==> config.mk <==
export PLATFORM = ihp-sg13g2
export DESIGN_NAME = mux4_arbiter
export DESIGN_NICKNAME = d
export VERILOG_FILES = /design/src/rtl/mux4_arbiter_pkg.sv /design/src/rtl/mux4_arbiter_rr_pick4.sv /design/src/rtl/mux4_arbiter.sv
export SDC_FILE = /design/constraint.sdc
export NUM_CORES = 1
export LEC_CHECK = 0
export BUFFER_PORTS_ARGS = -buffer_cell sg13g2_buf_2
export CAP_MARGIN = 5
export CORE_AREA = 20 20 83 86
export CTS_BUF_LIST = sg13g2_buf_4 sg13g2_buf_8 sg13g2_buf_16
export CTS_CLUSTER_SIZE = 4
export DETAILED_ROUTE_END_ITERATION = 12
export DIE_AREA = 0 0 103 106
export PLACE_DENSITY_LB_ADDON = 0.15
export SLEW_MARGIN = 20
export SYNTH_ARGS = -nofsm -noshare
export SYNTH_HDL_FRONTEND = slang
export SYNTH_HIERARCHICAL = 1
export SYNTH_SLANG_ARGS = --single-unit
==> constraint.sdc <==
create_clock -name clock -period 1.25 [get_ports clock]
set_input_delay 0 -clock clock [delete_from_list [all_inputs] [get_ports clock]]
set_output_delay 0 -clock clock [all_outputs]
set_load 0.05 [all_outputs]
==> src/rtl/mux4_arbiter_pkg.sv <==
// Shared encodings and constants for the mux4 round-robin arbiter.
package mux4_arbiter_pkg;

  typedef enum logic {
    ARB_IDLE  = 1'b0,
    ARB_OWNED = 1'b1
  } arb_state_e;

  localparam int         NUM_REQ  = 4;
  localparam int         SEL_W    = 2;
  localparam logic [1:0] LAST_RST = 2'd3;

endpackage

==> src/rtl/mux4_arbiter_rr_pick4.sv <==
// Combinational round-robin pick: first set request after `last`, wrapping mod 4.
module rr_pick4
  import mux4_arbiter_pkg::*;
(
  input  logic [NUM_REQ-1:0] req,
  input  logic [SEL_W-1:0]   last,
  output logic [SEL_W-1:0]   win_idx,
  output logic               any
);

  logic [SEL_W-1:0] w_cand;

  always_comb begin
    win_idx = last;
    any     = 1'b0;
    w_cand  = last;
    // k = 4 wraps back to `last` itself, so the previous owner is searched last.
    for (int k = 1; k <= NUM_REQ; k++) begin
      w_cand = last + SEL_W'(k);
      if (!any && req[w_cand]) begin
        win_idx = w_cand;
        any     = 1'b1;
      end
    end
  end

endmodule

==> src/rtl/mux4_arbiter.sv <==
// Round-robin owner arbiter driving the shared mux4 select.
// Optional hold limit with forced release enabled by MUX4_ARB_TIMEOUT_EN.
module mux4_arbiter
  import mux4_arbiter_pkg::*;
#(
  parameter int MAX_HOLD = 16
)
(
  input  logic               clock,
  input  logic               reset,
  input  logic [NUM_REQ-1:0] req,
  output logic [NUM_REQ-1:0] gnt,
  output logic [SEL_W-1:0]   sel,
  output logic               busy,
  output logic               timeout
);

  if (MAX_HOLD < 2 || MAX_HOLD > 256) begin : g_bad_max_hold
    $error("mux4_arbiter: MAX_HOLD must be in 2..256");
  end

  arb_state_e         r_state, w_state_nxt;
  logic [NUM_REQ-1:0] r_gnt, w_gnt_nxt;
  logic [SEL_W-1:0]   r_sel, w_sel_nxt;
  logic [SEL_W-1:0]   r_last, w_last_nxt;
  logic [SEL_W-1:0]   w_win_idx;
  logic               w_any;

  rr_pick4 u_pick (
    .req     (req),
    .last    (r_last),
    .win_idx (w_win_idx),
    .any     (w_any)
  );

`ifdef MUX4_ARB_TIMEOUT_EN
  localparam logic [7:0] HOLD_LAST = 8'(MAX_HOLD - 1);
  logic [7:0] r_cnt, w_cnt_nxt;
  logic       r_timeout, w_timeout_nxt;
`endif

  always_ff @(posedge clock) begin
    if (!reset) begin
      r_state <= ARB_IDLE;
      r_gnt   <= '0;
      r_sel   <= '0;
      r_last  <= LAST_RST;
`ifdef MUX4_ARB_TIMEOUT_EN
      r_cnt     <= '0;
      r_timeout <= 1'b0;
`endif
    end else begin
      r_state <= w_state_nxt;
      r_gnt   <= w_gnt_nxt;
      r_sel   <= w_sel_nxt;
      r_last  <= w_last_nxt;
`ifdef MUX4_ARB_TIMEOUT_EN
      r_cnt     <= w_cnt_nxt;
      r_timeout <= w_timeout_nxt;
`endif
    end
  end

  always_comb begin
    w_state_nxt = r_state;
    w_gnt_nxt   = r_gnt;
    w_sel_nxt   = r_sel;
    w_last_nxt  = r_last;
`ifdef MUX4_ARB_TIMEOUT_EN
    w_cnt_nxt     = r_cnt;
    w_timeout_nxt = 1'b0;
`endif
    case (r_state)
      ARB_IDLE: begin
        if (w_any) begin
          w_state_nxt = ARB_OWNED;
          w_gnt_nxt   = NUM_REQ'(1) << w_win_idx;
          w_sel_nxt   = w_win_idx;
`ifdef MUX4_ARB_TIMEOUT_EN
          w_cnt_nxt   = '0;
`endif
        end
      end
      ARB_OWNED: begin
        // A normal release wins over the hold limit, so no timeout pulse then.
        if (!req[r_sel]) begin
          w_state_nxt = ARB_IDLE;
          w_gnt_nxt   = '0;
          w_last_nxt  = r_sel;
        end
`ifdef MUX4_ARB_TIMEOUT_EN
        else if (r_cnt == HOLD_LAST) begin
          w_state_nxt   = ARB_IDLE;
          w_gnt_nxt     = '0;
          w_last_nxt    = r_sel;
          w_timeout_nxt = 1'b1;
        end else begin
          w_cnt_nxt = r_cnt + 8'd1;
        end
`endif
      end
      default: begin
        w_state_nxt = ARB_IDLE;
        w_gnt_nxt   = '0;
      end
    endcase
  end

  assign gnt  = r_gnt;
  assign sel  = r_sel;
  assign busy = |r_gnt;
`ifdef MUX4_ARB_TIMEOUT_EN
  assign timeout = r_timeout;
`else
  assign timeout = 1'b0;
`endif

endmodule

# ---- After elaboration in Yosys (flattened, before gate mapping)
# Index checks and enable logic that the tools add are counted.
dict set report word_totals {
  reg_bits 9
  word_cells 51
  input_bits 6
}
dict set report op_classes {
  magnitude_cmp 5
  muxes 24
  reduce_logical 10
  bitwise_logic 2
  addsub 3
  n_shift 1
  n_eq_ne 2
}
# cell count
set op_table {}
lappend op_table {{2-bit by 3-bit < comparator with 1-bit output (second input constant)} 5}
lappend op_table {{1-bit two-way mux} 11}
lappend op_table {{1-bit binary-select mux with 2-bit select} 5}
lappend op_table {{2-bit two-way mux} 4}
lappend op_table {{4-bit two-way mux} 2}
lappend op_table {{4-bit one-hot mux with 2 select lines} 1}
lappend op_table {{2-bit AND reduction} 3}
lappend op_table {{2-bit adder (second input constant)} 2}
lappend op_table {{4-bit OR reduction} 1}
lappend op_table {{1-bit by 2-bit left shift with 4-bit output (first input constant)} 1}
lappend op_table {{1-bit logical AND} 3}
lappend op_table {{1-bit zero test} 3}
lappend op_table {{2-bit by 1-bit adder with 2-bit output (second input constant)} 1}
lappend op_table {{2-bit by 1-bit inequality test with 1-bit output (second input constant)} 1}
lappend op_table {{2-bit inequality test (second input constant)} 1}
lappend op_table {{1-bit NOT} 2}
lappend op_table {{1-bit one-hot mux with 2 select lines} 1}

# ---- Longest topological paths before layout
dict set report logic_depth {
  depth_word 16
  ltp_mapped 6
  mapped_depth_nobuf 6
}

# ---- Hierarchy
# Netlist, hierarchy kept.
# module cells_per_inst area_each_um2 n_inst
set modules_own_cells {}
lappend modules_own_cells {mux4_arbiter 51 898.1 1}
lappend modules_own_cells {rr_pick4 15 152.4 1}

# ---- Worst setup path after synthesis
# OpenSTA, ideal clock, no wires.
dict set report synth_timing {
  path_type {reg-to-reg}
  startpoint {register r_sel[0] (netlist: sel[0])}
  endpoint {register r_gnt[1] (netlist: gnt[1])}
  path_slack_ps 229
  setup_time_ps 118
  period_less_slack_ps 1021
  path_stages_with_launch 5
  arrival_time_ps 903
  path_cell_list {dfrbpq_1 > mux2_1 > nor3_2 > nor3_2 > mux2_1}
}
dict set report synth_via {
  elab_chain_cells 4
}
# item line_no
set synth_rtl {}
lappend synth_rtl {{start: declaration} mux4_arbiter.sv:24} ;# logic [SEL_W-1:0] r_sel, w_sel_nxt;
lappend synth_rtl {{start signal: assignment} mux4_arbiter.sv:55} ;# r_sel <= w_sel_nxt;
lappend synth_rtl {{1-bit binary-select mux with 2-bit select} mux4_arbiter.sv:86} ;# if (!req[r_sel]) begin
lappend synth_rtl {{1-bit two-way mux (implied by the code)} mux4_arbiter.sv:86}
lappend synth_rtl {{2-bit inequality test (no source line)} n/a}
lappend synth_rtl {{2-bit AND reduction (no source line)} n/a}
lappend synth_rtl {{end signal: assignment} mux4_arbiter.sv:54} ;# r_gnt <= w_gnt_nxt;
lappend synth_rtl {{end: declaration} mux4_arbiter.sv:23} ;# logic [NUM_REQ-1:0] r_gnt, w_gnt_nxt;
# No other way between the ends. The select of a mux whose other input is x is not followed.
# A chain may end at the register's enable or synchronous reset.

# ---- Final worst setup path
dict set report layout_timing {
  startpoint {register r_last[1]}
  endpoint {register r_gnt[2] (netlist: gnt[2])}
}
dict set report layout_via {
  elab_chain_cells 16
  elab_cells_between_ends 30
  cone_classes {add/sub: 3; eq/ne: 1; shift: 1; mux: 18; reduce/logical: 7}
}
# item line_no
set layout_rtl {}
lappend layout_rtl {{start: declaration} mux4_arbiter.sv:25} ;# logic [SEL_W-1:0] r_last, w_last_nxt;
lappend layout_rtl {{start signal: assignment} mux4_arbiter.sv:56} ;# r_last <= w_last_nxt;
lappend layout_rtl {{2-bit by 1-bit adder with 2-bit output} mux4_arbiter_rr_pick4.sv:19} ;# w_cand = last + SEL_W'(k);
lappend layout_rtl {{1-bit binary-select mux with 2-bit select} mux4_arbiter_rr_pick4.sv:20} ;# if (!any && req[w_cand]) begin
lappend layout_rtl {{1-bit two-way mux (implied by the code)} mux4_arbiter_rr_pick4.sv:20}
lappend layout_rtl {{1-bit two-way mux} mux4_arbiter_rr_pick4.sv:20}
lappend layout_rtl {{1-bit zero test} mux4_arbiter_rr_pick4.sv:20}
lappend layout_rtl {{1-bit logical AND} mux4_arbiter_rr_pick4.sv:20}
lappend layout_rtl {{1-bit two-way mux} mux4_arbiter_rr_pick4.sv:20}
lappend layout_rtl {{1-bit zero test} mux4_arbiter_rr_pick4.sv:20}
lappend layout_rtl {{1-bit logical AND} mux4_arbiter_rr_pick4.sv:20}
lappend layout_rtl {{1-bit two-way mux} mux4_arbiter_rr_pick4.sv:20}
lappend layout_rtl {{1-bit zero test} mux4_arbiter_rr_pick4.sv:20}
lappend layout_rtl {{1-bit logical AND} mux4_arbiter_rr_pick4.sv:20}
lappend layout_rtl {{2-bit two-way mux (*)} mux4_arbiter_rr_pick4.sv:20}
lappend layout_rtl {{via w_win_idx[1]} mux4_arbiter.sv:26} ;# logic [SEL_W-1:0] w_win_idx;
lappend layout_rtl {{1-bit by 2-bit left shift with 4-bit output (*)} mux4_arbiter.sv:77} ;# w_gnt_nxt = NUM_REQ'(1) << w_win_idx;
lappend layout_rtl {{4-bit two-way mux (*)} mux4_arbiter.sv:75} ;# if (w_any) begin
lappend layout_rtl {{4-bit one-hot mux with 2 select lines (*)} mux4_arbiter.sv:73} ;# case (r_state)
# Mark *: on every way through the listed nets, which the timed path passes. The rest lies on a longest branch. The select of a mux whose other input is x is not followed.

==> metrics.csv <==
stage,metric,value,unit
floorplan,I/O Pins,14,
floorplan,Die Height,106,um
synthesis,top-count cell post-synth,dfrbpq_1,
min_path,min-delay src,reset,
synthesis,Syn Inst Count,66,
setup_path,CP Capture Type,flop,
routing,Final ANT Viol Nets,0,
synthesis,YS warnings,4,
routing,Vias,497,
min_path,hold path depth,2,
routing,drt pass-1 iters,2,
clock_tree,Root Buffer Master,buf_4,
pwr,sw frac,0.244,
pwr,power per cell area,618,mW/mm^2
placed_design,RD Place Congestion,0.473,
timing,Sum Neg Setup Slack,0,ps
synthesis,xor and xnor area share after synthesis,0,
synthesis,Yosys cell types,26,
synthesis,Mapped Area,0.00105,mm^2
placed_design,pre-CTS WS,234,ps
setup_path,worst path arrival time,1100,ps
clock_tree,CTS Buf Count,3,
synthesis,commonest cells in the netlist,"9 x dfrbpq_1, 6 x and2_1, 6 x mux2_1",
clock_tree,H-Tree Depth,1,
timing,fin crit share,0.843,
routing,wire per inst,20.3,um
setup_path,flop-to-flop setup slack,200,ps
floorplan,full die area,0.0109,mm^2
floorplan,Starting Density,0.278,
timing,Final WS setup,196,ps
timing,Layout Skew,3.70,ps
synthesis,cells taking the most area after synthesis,"dfrbpq_1 42%, mux2_1 10%, and2_1 5.2%",
setup_path,Setup CP Type,flop to flop,
routing,DRT iter0 DRCs,43,
clock_tree,CTS max path bufs,2,
synthesis,Avg Inst Size Synth,15.9,um^2
synthesis,Simple-Gate Fraction of Synth Area,0.339,
global_route,first-pass GRT wire length,3130,um
timing,max-fanout violation count,0,
pwr,Clk pwr share,0.200,
synthesis,largest family of logic cells by synthesized area,simple AND/OR/NAND/NOR gates,
cells_and_area,Antenna diodes,0,
routing,Post-route DRC,0,
synthesis,compound-gate portion of the synthesized area,0.0742,
timing,Final Critical Period,1050,ps
synthesis,Most used DFF post-synth,dfrbpq_1,
global_route,largest net degree at the start of global routing,8,
placed_design,# port buffers,12,
timing,fmax,0.949,GHz
pwr,Comb power frac,0.232,
synthesis,sequential share of the synthesized area,0.420,
synthesis,Synth top area share,0.420,
clock_tree,CTS tree,done,
floorplan,Die Width,103,um
global_route,vias in the first global route,533,
timing,Final Hold Vio Count,0,
routing,routed wire length,1810,um
setup_path,maximum fanout along the worst path,7,
pwr,sw power,0.190,mW
clock_tree,Worst-path clk slew,40,ps
setup_path,worst reg2reg path startpoint,r_last[1],
pwr,leak pwr,160,nW
min_path,Hold Path Class,input port to flop,
cells_and_area,filler instances,261,
clock_tree,hold buffers post-CTS,0,
setup_path,CP Launch Type,flop,
setup_path,cell depth of the worst flop-to-flop path,6,
global_route,global-route usage over all layers,0.0268,
cells_and_area,layout cell share with drive strength beyond 1,0.225,
floorplan,Tapcells,0,
synthesis,Synth area leader,dfrbpq_1,
timing,RSZ-0062 raised after global routing,false,
cells_and_area,Final #Nets,96,
min_path,hold endpoint,r_last[1],
pwr,worst vdd ir,5120,uV
setup_path,"Slowest-stage cell, CP",dfrbpq_1,
timing,Final Setup Violations,0,
timing,"Slew Viols, Final",0,
synthesis,Seq cells post-synth,9,
pwr,internal power,0.587,mW
setup_path,worst r2r dst,gnt[2],
placed_design,Final HPWL DP,1470,um
setup_path,CP peak stage delay,230,ps
timing,Max-slew headroom,0.908,
job,Max Cap Viol,0,
setup_path,most frequent CP cell,a21oi_1,
synthesis,mux cell area share after synthesis,0.123,
clock_tree,clock latency on the worst-skew pair,170,ps
setup_path,critical path data required time,1300,ps
pwr,total power,0.777,mW
timing,Worst Tran Pin Value,231,ps
run_status,status,"finished, final reports clean",
routing,drt via density,5.58,
clock_tree,post-cts resize count,0,
floorplan,core footprint,0.00377,mm^2
global_route,Overflow after GRT,0,
pwr,Reg power frac,0.568,
clock_tree,Sink Count,9,
global_route,antenna violations before repair,0,
floorplan,Rows,16,
cells_and_area,area grow syn2layout,19.7,%
setup_path,"Cell Chain, Critical Path",a21oi_1 -> a21oi_1 -> a22oi_1 -> nor2b_1 -> and2_1 -> mux2_1,
clock_tree,Setup Buffers After CTS,0,
registers in the layout (all words and copies together) (netlist names):
register  count
gnt           4
r_last        2
r_state       1
sel           2
critical path, delay by kind of cell, from the launching register on:
kind	cells	cell delay (ps)
AOI/OAI and AO/OA	3	370
and+or+nand+nor	2	250
DFF	1	230
muxes	1	90
logic make-up (layout without fill, tap and decap cells):
group,after synthesis,count (layout)
buffers and inverters,5,20
other,2,10
AO/OA/AOI/OAI,8,8
multiplexers,7,7
flip-flops,9,9
AND/OR/NAND/NOR,35,35
cells in the final DEF (no fill, tap or decap), types with 2 or more instances in the layout:
cell / n
a21oi_1: 3
and2_1: 6
buf_2: 12
buf_4: 3
dfrbpq_1: 9
inv_1: 4
mux2_1: 6
nand2_1: 4
nand2b_1: 4
nand3_1: 4
nand3b_1: 2
nor2_1: 3
nor2b_1: 3
nor3_2: 2
o21ai_1: 3
or4_1: 2
tiehi: 9
how the worst max path moves through the flow:
stage | start | end | slack, ps | depth (start not counted)
2_1_floorplan | sel[0] | gnt[1] | 230 | 4
3_3_place_gp | sel[0] | gnt[3] | 260 | 4
3_5_place_dp | r_last[1] | gnt[2] | 230 | 6
4_1_cts | r_last[1] | gnt[2] | 200 | 6
5_1_grt | r_last[1] | gnt[2] | 80 | 6
6_report | r_last[1] | gnt[2] | 200 | 6
power by group through the flow:
stage	Sequential, mW	Combinational (mW)	Clock, mW
after detailed placement	0.446	0.181	0
after CTS	0.442	0.182	0.161
final	0.441	0.180	0.155
after floorplan	0.468	0.112	0
after global placement	0.446	0.183	0
after global routing	0.444	0.198	0.174
stage by stage:
| stage | std cells | hold slack, ps | instance area, um^2 | utilization |
|---|---|---|---|---|
| final | 89 | 21.3 | 1260 | 0.333 |
| after global routing | 89 | 16.1 | 1260 | 0.333 |
| after CTS | 89 | 20.7 | 1260 | 0.333 |
| after detailed placement | 85 | 197 | 1210 | 0.320 |
| after global placement | 85 | 193 | 1210 | 0.320 |
| after floorplan | 74 | 186 | 1110 | - |
metal layers:
layer	wire length [um]	GRT usage
Metal2	974	0.0662
Metal3	820	0.0441
Metal4	12	0
Metal5	0	0
layout make-up:
cell class | count | area, um^2 | area share
sequential | 9 | 441 | 0.351
tie | 10 | 72.6 | 0.0577
clock buffer | 3 | 43.5 | 0.0346
timing repair buffer | 13 | 116 | 0.0924
multi-input combinational | 50 | 562 | 0.447
inverter | 3 | 16.3 | 0.0130
clock inverter | 1 | 5.44 | 0.00433
(Power assumes the default switching activity.)
